<file path="config.mk">
export PLATFORM = ihp-sg13g2
export DESIGN_NAME = alu_seq_ctrl_flat
export DESIGN_NICKNAME = d
export VERILOG_FILES = /design/src/rtl/alu_seq_ctrl_if.sv /design/src/rtl/alu_seq_ctrl.sv /design/src/flat_wrapper.sv
export SDC_FILE = /design/constraint.sdc
export NUM_CORES = 1
export LEC_CHECK = 0
export BUFFER_PORTS_ARGS = -buffer_cell sg13g2_buf_4
export CAP_MARGIN = 40
export CORE_MARGIN = 20
export CORE_UTILIZATION = 58
export DETAILED_ROUTE_END_ITERATION = 6
export HOLD_SLACK_MARGIN = 0.08
export MAX_ROUTING_LAYER = Metal4
export PLACE_DENSITY = 0.94
export SYNTH_ARGS = -nofsm -noshare
export SYNTH_HDL_FRONTEND = slang
export SYNTH_SLANG_ARGS = --single-unit
</file>
<file path="constraint.sdc">
create_clock -name clk -period 1.9 [get_ports clk]
set_input_delay 0.19 -clock clk [delete_from_list [all_inputs] [get_ports clk]]
set_output_delay 0.19 -clock clk [all_outputs]
set_load 0.03 [all_outputs]
</file>
<file path="src/rtl/alu_seq_ctrl_if.sv">
// Bundle of the host request/response signals and the external ALU bus
// for alu_seq_ctrl.
interface alu_seq_ctrl_if;
    // Request handshake: a request is taken on the rising edge where start=1
    // and ready=1. done pulses once per accepted request. result and flags
    // are valid from that pulse until the next one.
    logic        start;
    logic [4:0]  opcode;
    logic [7:0]  a_lo;
    logic [7:0]  a_hi;
    logic [7:0]  b_lo;
    logic [7:0]  b_hi;
    logic        ready;
    logic        done;
    logic [15:0] result;
    logic [7:0]  flags;

    // ALU bus: the operands go out, and the ALU answers in the same cycle.
    logic [7:0]  alu_a;
    logic [7:0]  alu_b;
    logic [4:0]  alu_oper;
    logic        alu_cin;
    logic [7:0]  alu_r;
    logic        alu_carry;
    logic        alu_ovf;

    modport slave (
        input  start, opcode, a_lo, a_hi, b_lo, b_hi,
        input  alu_r, alu_carry, alu_ovf,
        output ready, done, result, flags,
        output alu_a, alu_b, alu_oper, alu_cin
    );

    modport master (
        output start, opcode, a_lo, a_hi, b_lo, b_hi,
        output alu_r, alu_carry, alu_ovf,
        input  ready, done, result, flags,
        input  alu_a, alu_b, alu_oper, alu_cin
    );
endinterface

</file>
<file path="src/rtl/alu_seq_ctrl.sv">
// Sequences 8-bit and 16-bit add/sub operations over an external 8-bit ALU.
// A 16-bit operation takes one ALU pass per byte.
module alu_seq_ctrl (
    input  logic          clk,
    input  logic          rst,
    alu_seq_ctrl_if.slave bus,
    output logic [1:0]    dbg_state
);

    typedef enum logic [1:0] {
        IDLE = 2'd0,
        LO   = 2'd1,
        HI   = 2'd2,
        DONE = 2'd3
    } state_t;

    state_t      state, state_nxt;
    logic [4:0]  op_q;
    logic [7:0]  a_lo_q, a_hi_q, b_lo_q, b_hi_q;
    logic [7:0]  res_lo_q;
    logic        c_lo_q;
    logic [15:0] result_q;
    logic [7:0]  flags_q;

    logic        is16;
    logic        is_pass;
    logic [15:0] res8_val, res16_val;
    logic [7:0]  flags8_val, flags16_val;

    assign is16    = (op_q[4:1] == 4'b0001);
    assign is_pass = |op_q[4:2];

    // The flags cover the final pass. Zero and parity span the full
    // effective width.
    always_comb begin
        res8_val    = {8'h00, bus.alu_r};
        res16_val   = {bus.alu_r, res_lo_q};
        flags8_val  = {3'b000, bus.alu_ovf & ~is_pass, ~^bus.alu_r,
                       (bus.alu_r == 8'h00), bus.alu_r[7], bus.alu_carry};
        flags16_val = {3'b000, bus.alu_ovf, ~^res16_val,
                       (res16_val == 16'h0000), bus.alu_r[7], bus.alu_carry};
    end

    // State register
    always_ff @(posedge clk) begin
        if (rst) begin
            state <= IDLE;
        end else begin
            state <= state_nxt;
        end
    end

    // Next-state logic
    always_comb begin
        state_nxt = state;
        case (state)
            IDLE:    if (bus.start) state_nxt = LO;
            LO:      state_nxt = is16 ? HI : DONE;
            HI:      state_nxt = DONE;
            DONE:    state_nxt = IDLE;
            default: state_nxt = IDLE;
        endcase
    end

    // Output logic
    always_comb begin
        bus.ready    = 1'b0;
        bus.done     = 1'b0;
        bus.alu_a    = 8'h00;
        bus.alu_b    = 8'h00;
        bus.alu_oper = 5'b00000;
        bus.alu_cin  = 1'b0;
        case (state)
            IDLE: bus.ready = 1'b1;
            LO: begin
                bus.alu_a    = a_lo_q;
                bus.alu_b    = b_lo_q;
                bus.alu_oper = is16 ? {4'b0000, op_q[0]} : op_q;
            end
            HI: begin
                bus.alu_a    = a_hi_q;
                bus.alu_b    = b_hi_q;
                bus.alu_cin  = c_lo_q;
                bus.alu_oper = {4'b0000, op_q[0]};
            end
            DONE:    bus.done = 1'b1;
            default: bus.ready = 1'b0;
        endcase
    end

    // Operand capture, the low-pass registers and the published result.
    always_ff @(posedge clk) begin
        if (rst) begin
            op_q     <= 5'b00000;
            a_lo_q   <= 8'h00;
            a_hi_q   <= 8'h00;
            b_lo_q   <= 8'h00;
            b_hi_q   <= 8'h00;
            res_lo_q <= 8'h00;
            c_lo_q   <= 1'b0;
            result_q <= 16'h0000;
            flags_q  <= 8'h00;
        end else begin
            case (state)
                IDLE: begin
                    if (bus.start) begin
                        op_q   <= bus.opcode;
                        a_lo_q <= bus.a_lo;
                        a_hi_q <= bus.a_hi;
                        b_lo_q <= bus.b_lo;
                        b_hi_q <= bus.b_hi;
                    end
                end
                LO: begin
                    res_lo_q <= bus.alu_r;
                    c_lo_q   <= bus.alu_carry;
                    if (!is16) begin
                        result_q <= res8_val;
                        flags_q  <= flags8_val;
                    end
                end
                HI: begin
                    result_q <= res16_val;
                    flags_q  <= flags16_val;
                end
                default: begin
                end
            endcase
        end
    end

    assign bus.result = result_q;
    assign bus.flags  = flags_q;
    assign dbg_state  = state;

endmodule
</file>
<file path="src/flat_wrapper.sv">
// flat-port wrapper written by rule: the top's interface ports become plain ports
module alu_seq_ctrl_flat 
  (clk, rst, dbg_state, bus_start, bus_opcode, bus_a_lo, bus_a_hi, bus_b_lo, bus_b_hi, bus_alu_r, bus_alu_carry, bus_alu_ovf, bus_ready, bus_done, bus_result, bus_flags, bus_alu_a, bus_alu_b, bus_alu_oper, bus_alu_cin);
  alu_seq_ctrl_if bus_i ();
  input  logic clk;
  input  logic rst;
  output logic [1:0] dbg_state;
  input wire logic [$bits(bus_i.start)-1:0] bus_start;
  input wire logic [$bits(bus_i.opcode)-1:0] bus_opcode;
  input wire logic [$bits(bus_i.a_lo)-1:0] bus_a_lo;
  input wire logic [$bits(bus_i.a_hi)-1:0] bus_a_hi;
  input wire logic [$bits(bus_i.b_lo)-1:0] bus_b_lo;
  input wire logic [$bits(bus_i.b_hi)-1:0] bus_b_hi;
  input wire logic [$bits(bus_i.alu_r)-1:0] bus_alu_r;
  input wire logic [$bits(bus_i.alu_carry)-1:0] bus_alu_carry;
  input wire logic [$bits(bus_i.alu_ovf)-1:0] bus_alu_ovf;
  output wire logic [$bits(bus_i.ready)-1:0] bus_ready;
  output wire logic [$bits(bus_i.done)-1:0] bus_done;
  output wire logic [$bits(bus_i.result)-1:0] bus_result;
  output wire logic [$bits(bus_i.flags)-1:0] bus_flags;
  output wire logic [$bits(bus_i.alu_a)-1:0] bus_alu_a;
  output wire logic [$bits(bus_i.alu_b)-1:0] bus_alu_b;
  output wire logic [$bits(bus_i.alu_oper)-1:0] bus_alu_oper;
  output wire logic [$bits(bus_i.alu_cin)-1:0] bus_alu_cin;
  assign bus_i.start = bus_start;
  assign bus_i.opcode = bus_opcode;
  assign bus_i.a_lo = bus_a_lo;
  assign bus_i.a_hi = bus_a_hi;
  assign bus_i.b_lo = bus_b_lo;
  assign bus_i.b_hi = bus_b_hi;
  assign bus_i.alu_r = bus_alu_r;
  assign bus_i.alu_carry = bus_alu_carry;
  assign bus_i.alu_ovf = bus_alu_ovf;
  assign bus_ready = bus_i.ready;
  assign bus_done = bus_i.done;
  assign bus_result = bus_i.result;
  assign bus_flags = bus_i.flags;
  assign bus_alu_a = bus_i.alu_a;
  assign bus_alu_b = bus_i.alu_b;
  assign bus_alu_oper = bus_i.alu_oper;
  assign bus_alu_cin = bus_i.alu_cin;
  alu_seq_ctrl u_core (.clk(clk), .rst(rst), .bus(bus_i), .dbg_state(dbg_state));
endmodule
</file>
==> results.yml, run 1 <==
status:
  status: "finished, violations left"
  violations: "fanout limit"
logic_synthesis:
  yosysWarnings: 1
  synthXorXnorAreaFrac_pct: 3.24
  ys_seq_area_share_pct: 53.9
  synth_compound_area_share_pct: 14.5
  synthMuxAreaShare_pct: 0
  synth-seq-cells: 69
  synth_comb_area_leader: "simple AND/OR/NAND/NOR gates"
  synthFlopType: "dfrbpq_1"
  syn_avg_cell_area_sq_um: 16.1
  synth_area_sq_um: 6270
  yosys.area_share.simple_pct: 21.1
  synth_cell_types: 32
  netlist_instances: 390
die:
  die-area_sq_um: 20700
  dieWidth_microns: 144
  tap_cells: 0
  initial_core_util_pct: 61.6
  die_h_microns: 144
  core_sq_um: 10200
  rows: 26
  io_pins: 100
clock_network:
  cts_buffer_depth: 2
  root_buffer: "buf_4"
  cts_buffers: 17
  htree_levels: 4
  post-cts-setup-buffers: 0
  clkTransAtPathRegs_ps: 40
  cts_tree: "done"
  clkLatencyLatePin_ps: 340
  cts.sinks: 69
critical_path:
  reg2reg_depth: 6
  cp-end-kind: "primary output"
  cp-start-kind: "flop"
  worstPathRequired_ps: 1710
  cp-startpoint: "u_core.dbg_state[1]"
  rrSetupSlack_ps: 380
  critical_path_class: "reg -> out"
  arrival_ps: 1550
  r2r-start: "u_core.dbg_state[0]"
  r2r-end: "u_core.a_lo_q[1]"
  cp_max_fo: 8
pwr:
  vdd_ir_drop_max_v: 0.00494
  p_per_area_nw_per_um2: 426
  p_leak_uw: 0.153
detailed_routing:
  firstDrtPassIters: 5
  wl_metal4_microns: 2180
  post_drt_wl_per_cell_microns: 29.6
  metal3WireLength_microns: 6950
  ant_nets: 0
  wirelength_microns: 19000
  drcViolationCount: 0
  drt_iter0_drc: 461
  vias: 3929
  via_per_inst: 6.13
  wl_metal2_microns: 9860
grt:
  grt_usage_pct: 17.8
  grt_max_degree: 17
  antenna_found_initial: 0
  grt_overflow_total: 0
  grt_pass1_wl_microns: 28500
  grt_pass1_vias: 3832
sta:
  hold_slack_ps: 135
  drv_fanout: 1
  fmax_ghz: 0.575
  slew_viol_final: 0
  worst_pin_slew_ps: 245
  rsz0062_at_grt: "no"
  hold_viol: 0
  period_share_pct: 91.5
  setup_ws_ps: 161
  skew_ps: 8.83
  setup_viol: 0
  slew_headroom_pct: 90.2
  finalSetupTns_ps: 0
  layout_min_cycle_time_ps: 1740
final_layout:
  multi_input_area_sq_um: 2440
  final_area_sq_um: 9360
  drive_gt1_share_pct: 18.7
  regArea_sq_um: 3380
  final_nets: 682
  final.fill_count: 242
  syn_to_final_growth_pct: 49.3
  diodes: 0
place:
  post-place-ws_ps: 562
  placed_area_sq_um: 8120
  dp_hpwl_microns: 11100
  portBuffers: 96
  place_congestion: 0.673
run:
  maxCapViolCount: 0
hold_path:
  hold_end: "u_core.dbg_state[0]"
  hold_depth: 3
  min_from: "bus_start"
  min_path_type: "in -> reg"
==> metrics by stage <==
step	total power (uW)	util (%)	instances
2_1_floorplan	2560	-	460
3_3_place_gp	2760	79.7	565
3_5_place_dp	2780	79.7	565
4_1_cts	3910	91.7	640
5_1_grt	4100	91.9	641
6_report	3990	91.9	641
==> timing repair <==
| item | in CTS | in global routing |
|---|---|---|
| hold endpoints to repair | 54 | 1 |
| resized for setup | 0 | 1 |
| endpoints found under the setup margin | 0 | 2 |
| hold buffers | 47 | 1 |
==> cell type report <==
type / count / area share [%]
Tie cell: 72 / 5.58
Inverter: 18 / 1.07
Clock inverter: 11 / 0.639
Sequential cell: 69 / 36.1
Multi-Input combinational cell: 270 / 26.1
Timing Repair Buffer: 184 / 26.4
Clock buffer: 17 / 4.19
==> power breakdown <==
group | switching (uW) | internal, uW | total [uW]
Clock | 448 | 651 | 1100
Sequential | 63.6 | 2120 | 2190
Combinational | 400 | 300 | 699
Total | 911 | 3080 | 3990
==> placed cells by master, fill, tap and decap left out, types with 2 or more instances in the layout <==
cell type,Yosys,layout
nand2_1,110,110
buf_4,2,97
dfrbpq_1,69,69
tiehi,1,69
a21oi_1,59,59
dlygate4sd3_1,0,48
buf_1,13,39
inv_1,17,28
a22oi_1,17,17
buf_8,5,16
and2_1,15,15
nor2_1,11,11
xnor2_1,11,11
a221oi_1,9,9
nand3_1,8,8
nor3_1,8,8
nor4_1,4,4
xor2_1,3,3
tielo,1,3
o21ai_1,2,2
a21o_1,2,2
==> sequential cells by signal, summed over array words and instances, names as in the netlist <==
| register | flops |
|---|---|
| u_core.op_q | 5 |
| u_core.c_lo_q | 1 |
| u_core.b_hi_q | 8 |
| u_core.bus.result | 16 |
| u_core.a_lo_q | 8 |
| u_core.bus.flags | 5 |
| u_core.res_lo_q | 8 |
| u_core.dbg_state | 2 |
| u_core.b_lo_q | 8 |
| u_core.a_hi_q | 8 |
==> cell families after synthesis <==
group,after synthesis
compound gates,90
other cells,2
simple gates,166
buf+inv,49
flops,69
xor+xnor,14
==> cells in the mapped netlist (2+ instances only) <==
cell type	count	area, sq um
and2_1	15	136
a22oi_1	17	184
inv_1	17	92.5
o21ai_1	2	18.1
nor2b_1	2	18.1
nor4_1	4	43.5
xnor2_1	11	160
nand2_1	110	798
buf_4	2	29.0
nand3_1	8	72.6
nor3_1	8	72.6
a21o_1	2	25.4
buf_8	5	118
a221oi_1	9	131
buf_1	13	94.3
dfrbpq_1	69	3380
buf_2	11	99.8
xor2_1	3	43.5
nor2_1	11	79.8
a21oi_1	59	535
==> worst max path at each step <==
stage	end	slack, ps	cells after the start
2_1_floorplan	u_core.a_hi_q[6]	750	6
3_3_place_gp	bus_alu_b[5]	630	6
3_5_place_dp	bus_alu_b[0]	560	6
4_1_cts	bus_alu_b[0]	180	6
5_1_grt	bus_alu_b[4]	20	7
6_report	bus_alu_b[1]	160	7
==> per-layer routing <==
layer / up-vias / share of wire (%) / GRT usage, %
Metal5: - / 0 / -
Metal4: 0 / 11 / 2.10
Metal3: 282 / 37 / 16.0
Metal2: 1866 / 52 / 35.9
Metal1: 1781 / - / -
==> worst max-delay path, stage by stage, from the launching register on <==
cell and delay (ps):
dfrbpq_1 230, nor2b_1 170, buf_1 180, buf_2 130
buf_1 180, a22oi_1 130, inv_1 70, buf_4 110
No activity file was read; power rests on OpenSTA's default activity.
==> inputs of run 2 (changes only) <==
- ABC_CLOCK_PERIOD_IN_PS: default -> 2200
- CAP_MARGIN: 40 -> default
- clock period: 1.9 -> 2.2 ns (I/O delays scaled with it)
==> run 2 against run 1 <==
The flow still finishes with violations (fanout limit). Final cell count down 1.2%. Clock power down 15%. Combinational power down 14%. Design area down 1.3%. Routed wire length up 0.63%. Count of clock-buffer cells in the layout unchanged. Hold slack worse by 41 ps. Sequential share of layout area up 0.49 points. First-iteration DRC count down 10%. Critical path type unchanged. Critical endpoint is now bus_alu_a[6]. Largest cell class unchanged.
==> results.yml, run 2 (synthesis results as in run 1) <==
status:
  violations: "fanout limit"
  status: "finished, violations left"
run:
  maxCapViolCount: 0
pwr:
  power_frac_comb_pct: 17.5
  p_int_uw: 2650
  power_switching_share_pct: 22.7
  total_power_uw: 3430
  vdd_ir_drop_max_v: 0.00361
  seqPwrFrac_pct: 55.1
  power_frac_clock_pct: 27.4
  p_leak_uw: 0.157
  p_per_area_nw_per_um2: 371
  p_switching_uw: 779
die:
  dieWidth_microns: 144
  die-area_sq_um: 20700
  die_h_microns: 144
  initial_core_util_pct: 61.6
  io_pins: 100
  core_sq_um: 10200
  tap_cells: 0
  rows: 26
detailed_routing:
  vias: 3961
  wirelength_microns: 19100
  drt_iter0_drc: 414
  firstDrtPassIters: 5
  drcViolationCount: 0
  post_drt_wl_per_cell_microns: 30.2
  ant_nets: 0
  via_per_inst: 6.26
clock_network:
  htree_levels: 4
  clkTransAtPathRegs_ps: 30
  cts_tree: "done"
  root_buffer: "buf_4"
  clkLatencyLatePin_ps: 330
  post_cts_resize_count: 0
  cts_buffer_depth: 2
  cts_buffers: 17
  cts.sinks: 69
critical_path:
  cp-end-kind: "primary output"
  arrival_ps: 1620
  critical_path_class: "reg -> out"
  worstPathRequired_ps: 1980
  cp_max_fo: 8
  cp-start-kind: "flop"
place:
  portBuffers: 96
  post-place-ws_ps: 827
  dp_hpwl_microns: 11400
  place_congestion: 0.673
sta:
  worst_pin_slew_ps: 323
  drv_fanout: 1
  setup_viol: 0
  layout_min_cycle_time_ps: 1840
  fmax_ghz: 0.543
  slew_viol_final: 0
  skew_ps: 6.05
  finalSetupTns_ps: 0
  rsz0062_at_grt: "no"
  period_share_pct: 83.8
  slew_headroom_pct: 87.1
  hold_viol: 0
  setup_ws_ps: 357
final_layout:
  layout_commonest_cell: "nand2_1"
  layout_common_cells: "110 x nand2_1, 97 x buf_4, 69 x dfrbpq_1, 69 x tiehi, 59 x a21oi_1"
  largest_reg_flops: 16
  final.fill_count: 253
  diodes: 0
  drive_gt1_share_pct: 18.8
  syn_to_final_growth_pct: 47.3
  final_nets: 674
grt:
  grt_pass1_wl_microns: 28200
  grt_usage_pct: 17.8
  grt_overflow_total: 0
  grt_use_metal3_pct: 16.1
  metal2_usage_pct: 36.0
  gr-usage-metal4_pct: 1.80
  busiest_layer: "Metal2"
  grt_max_degree: 17
  grt_pass1_vias: 3772
  antenna_found_initial: 0
hold_path:
  min_path_type: "in -> reg"
[run 2: cell types whose count changed in the layout (fill, tap and decap cells not counted)]
| cell | before | now |
|---|---|---|
| nor2b_1 | 1 | 2 |
| buf_1 | 39 | 38 |
| dlygate4sd3_1 | 48 | 41 |
| nor2b_2 | 1 | 0 |
[run 2: routing by layer]
metal   vias up  routed length, microns
Metal5        -                       0
Metal1     1767                       -
Metal3      324                    6980
Metal2     1870                    9970
Metal4        0                    2160
[run 2: power by group through the flow]
stage	combinational (uW)	sequential, uW	clock, uW
after global routing	638	1890	991
after floorplan	290	1920	0
after global placement	489	1890	0
final	599	1890	939
after detailed placement	506	1900	0
after CTS	557	1880	920
[run 2: timing repair]
action	4_1_cts	5_1_grt
hold buffers	40	1
endpoints found under the setup margin	0	0
endpoints found under the hold margin	39	1
setup buffers	0	0
[run 2: final timing paths]
path	from	endpoint	slack [ps]	cells past startpoint
max reg2reg	u_core.dbg_state[1]	u_core.op_q[0]	670	7
min	bus_b_hi[2]	u_core.b_hi_q[2]	90	3
max	u_core.dbg_state[0]	bus_alu_a[6]	360	6
min reg2reg	u_core.b_hi_q[4]	u_core.b_hi_q[4]	300	2
[run 2: cell type report]
type | instances | area, sq um | area share (%)
sequential | 69 | 3380 | 36.6
timing repair buffer | 176 | 2350 | 25.4
tie | 72 | 523 | 5.66
clock buffer | 17 | 392 | 4.24
inverter | 18 | 99.8 | 1.08
clock inverter | 11 | 59.9 | 0.648
multi-input combinational | 270 | 2440 | 26.4
[run 2: per-stage QoR]
stage	util (%)	instance area (sq um)	std cells	hold WS, ps
after floorplan	-	6780	460	277
after CTS	90.5	9220	632	85.3
after detailed placement	79.7	8120	564	293
after global placement	79.7	8120	564	286
after global routing	90.7	9240	633	87.8
final	90.7	9240	633	94.4
[run 2: worst max-delay path, stage by stage (launching register included)]
cell and delay (ps):
dfrbpq_1 240, nor2b_1 290, buf_2 220, buf_1 200, a22oi_1 140, inv_1 80, buf_4 120
==> inputs of run 3 (changes only) <==
- ABC_CLOCK_PERIOD_IN_PS: 2200 -> 1560
- CORE_UTILIZATION: 58 -> 48
- PLACE_DENSITY: 0.94 -> 0.84
- clock period: 2.2 -> 1.56 ns (I/O delays scaled with it)
==> run 3 against run 2 <==
The flow still finishes with violations (fanout limit). Register-to-register slack worse by 550 ps. Combinational power is 38% higher. Total power is 39% higher. First-iteration DRC count is 47% lower.
==> results.yml, run 3 (synthesis results as in run 1) <==
pwr:
  p_switching_uw: 1000
  p_int_uw: 3760
  vdd_ir_drop_max_v: 0.00773
  p_per_area_nw_per_um2: 505
  p_leak_uw: 0.270
  seqPwrFrac_pct: 55.8
  power_frac_clock_pct: 26.9
  power_switching_share_pct: 21.0
  power_frac_comb_pct: 17.4
  total_power_uw: 4760
place:
  post-place-ws_ps: 244
  portBuffers: 96
  place_congestion: 0.685
  dp_hpwl_microns: 11600
critical_path:
  critical_path_class: "reg -> out"
  crit_chain: "nor2b_2 -> buf_1 -> a22oi_1 -> inv_1 -> buf_4"
  path_delay_family: "buffers and inverters"
  cp_max_fo: 8
  cp_slowest_cell: "dfrbpq_1"
  rrSetupSlack_ps: 120
  cpPeakStageDelay_ps: 270
  cp-start-kind: "flop"
  r2r-end: "u_core.b_lo_q[7]"
  arrival_ps: 1320
  crit_buf_inv: 3
  worstPathRequired_ps: 1400
  reg2reg_depth: 7
  r2r-start: "u_core.dbg_state[1]"
  cp-end-kind: "primary output"
clock_network:
  cts_buffers: 17
  clkTransAtPathRegs_ps: 30
  root_buffer: "buf_4"
  htree_levels: 4
  cts_tree: "done"
  cts_buffer_depth: 2
  clkLatencyLatePin_ps: 330
  cts.sinks: 69
sta:
  rsz0062_at_grt: "no"
  finalSetupTns_ps: 0
  layout_min_cycle_time_ps: 1470
  hold_viol: 0
  skew_ps: 3.18
  period_share_pct: 94.5
  drv_fanout: 1
  worst_pin_slew_ps: 216
  fmax_ghz: 0.678
  setup_viol: 0
  slew_headroom_pct: 91.4
  slew_viol_final: 0
  hold_slack_ps: 299
  setup_ws_ps: 85.8
die:
  tap_cells: 0
  initial_core_util_pct: 50.3
  die-area_sq_um: 23800
  die_h_microns: 154
  rows: 29
  io_pins: 100
  dieWidth_microns: 154
  core_sq_um: 12500
detailed_routing:
  firstDrtPassIters: 5
  via_per_inst: 5.32
  ant_nets: 0
  drt_iter0_drc: 218
  vias: 3435
  drcViolationCount: 0
  post_drt_wl_per_cell_microns: 23.6
  wirelength_microns: 15300
grt:
  antenna_found_initial: 0
  grt_usage_pct: 12.2
  grt_pass1_vias: 3469
  grt_max_degree: 17
  grt_overflow_total: 0
  grt_pass1_wl_microns: 23700
hold_path:
  hold_end: "u_core.b_lo_q[3]"
  hold_depth: 2
  min_path_type: "reg -> reg"
  min_from: "u_core.b_lo_q[3]"
final_layout:
  drive_gt1_share_pct: 20.0
  diodes: 0
  final.fill_count: 516
  largest_reg_flops: 16
  layout_common_cells: "110 x nand2_1, 98 x buf_4, 69 x dfrbpq_1, 69 x tiehi, 59 x a21oi_1"
  final_nets: 687
  syn_to_final_growth_pct: 50.4
  layout_commonest_cell: "nand2_1"
status:
  status: "finished, violations left"
  violations: "fanout limit"
run:
  maxCapViolCount: 0
[run 3: cell count changes in the layout (fill, tap and decap cells not counted), sizes merged]
cell | before | now
dlygate4sd3 | 41 | 49
buf | 152 | 157
[run 3: power by group through the flow]
stage | sequential [uW] | combinational [uW] | clock, uW
finish | 2650 | 826 | 1280
global route | 2660 | 893 | 1370
CTS | 2650 | 806 | 1300
detailed placement | 2680 | 723 | 0
global placement | 2670 | 702 | 0
floorplan | 2710 | 409 | 0
[run 3: how the worst max path moves through the flow]
stage / endpoint / start / depth (start not counted) / slack, ps
global placement: u_core.a_lo_q[3] / u_core.dbg_state[1] / 7 / 320
CTS: bus_alu_a[1] / u_core.dbg_state[1] / 6 / 6
global route: bus_alu_b[2] / u_core.dbg_state[0] / 6 / 0.5
floorplan: u_core.a_hi_q[6] / u_core.dbg_state[0] / 6 / 410
finish: bus_alu_b[6] / u_core.dbg_state[0] / 5 / 90
detailed placement: u_core.a_lo_q[2] / u_core.dbg_state[1] / 7 / 240
[run 3: timing repair]
action,CTS,global route
resized for setup,1,8
endpoints found under the setup margin,2,20
hold buffers,49,0
endpoints found under the hold margin,58,0
setup buffers,0,3
[run 3: layer usage]
| metal | vias to the layer above | wire length (microns) | part of all wire, % | track usage, % |
|---|---|---|---|---|
| Metal1 | 1783 | - | - | - |
| Metal4 | 0 | 672 | 4.4 | 0.366 |
| Metal2 | 1530 | 8520 | 56 | 24.1 |
| Metal5 | - | 0 | 0 | - |
| Metal3 | 122 | 6080 | 40 | 12.1 |
[run 3: through the flow]
step | cells | instance area [sq um] | utilization, %
finish | 646 | 9430 | 75.6
global route | 646 | 9430 | 75.6
CTS | 643 | 9390 | 75.3
detailed placement | 566 | 8140 | 65.2
floorplan | 460 | 6780 | -
global placement | 566 | 8140 | 65.2
[run 3: worst min-delay path: stages, from the launching register on]
cell and delay, ps:
dfrbpq_1 180, nand2_1 40, a21oi_1 50
[run 3: cell type report]
class / instances / area (sq um) / share of cell area [%]
Tie cell: 72 / 523 / 5.54
Sequential cell: 69 / 3380 / 35.8
Clock buffer: 17 / 392 / 4.15
Multi-Input combinational cell: 270 / 2440 / 25.9
Inverter: 18 / 99.8 / 1.06
Clock inverter: 11 / 59.9 / 0.635
Timing Repair Buffer: 189 / 2530 / 26.9
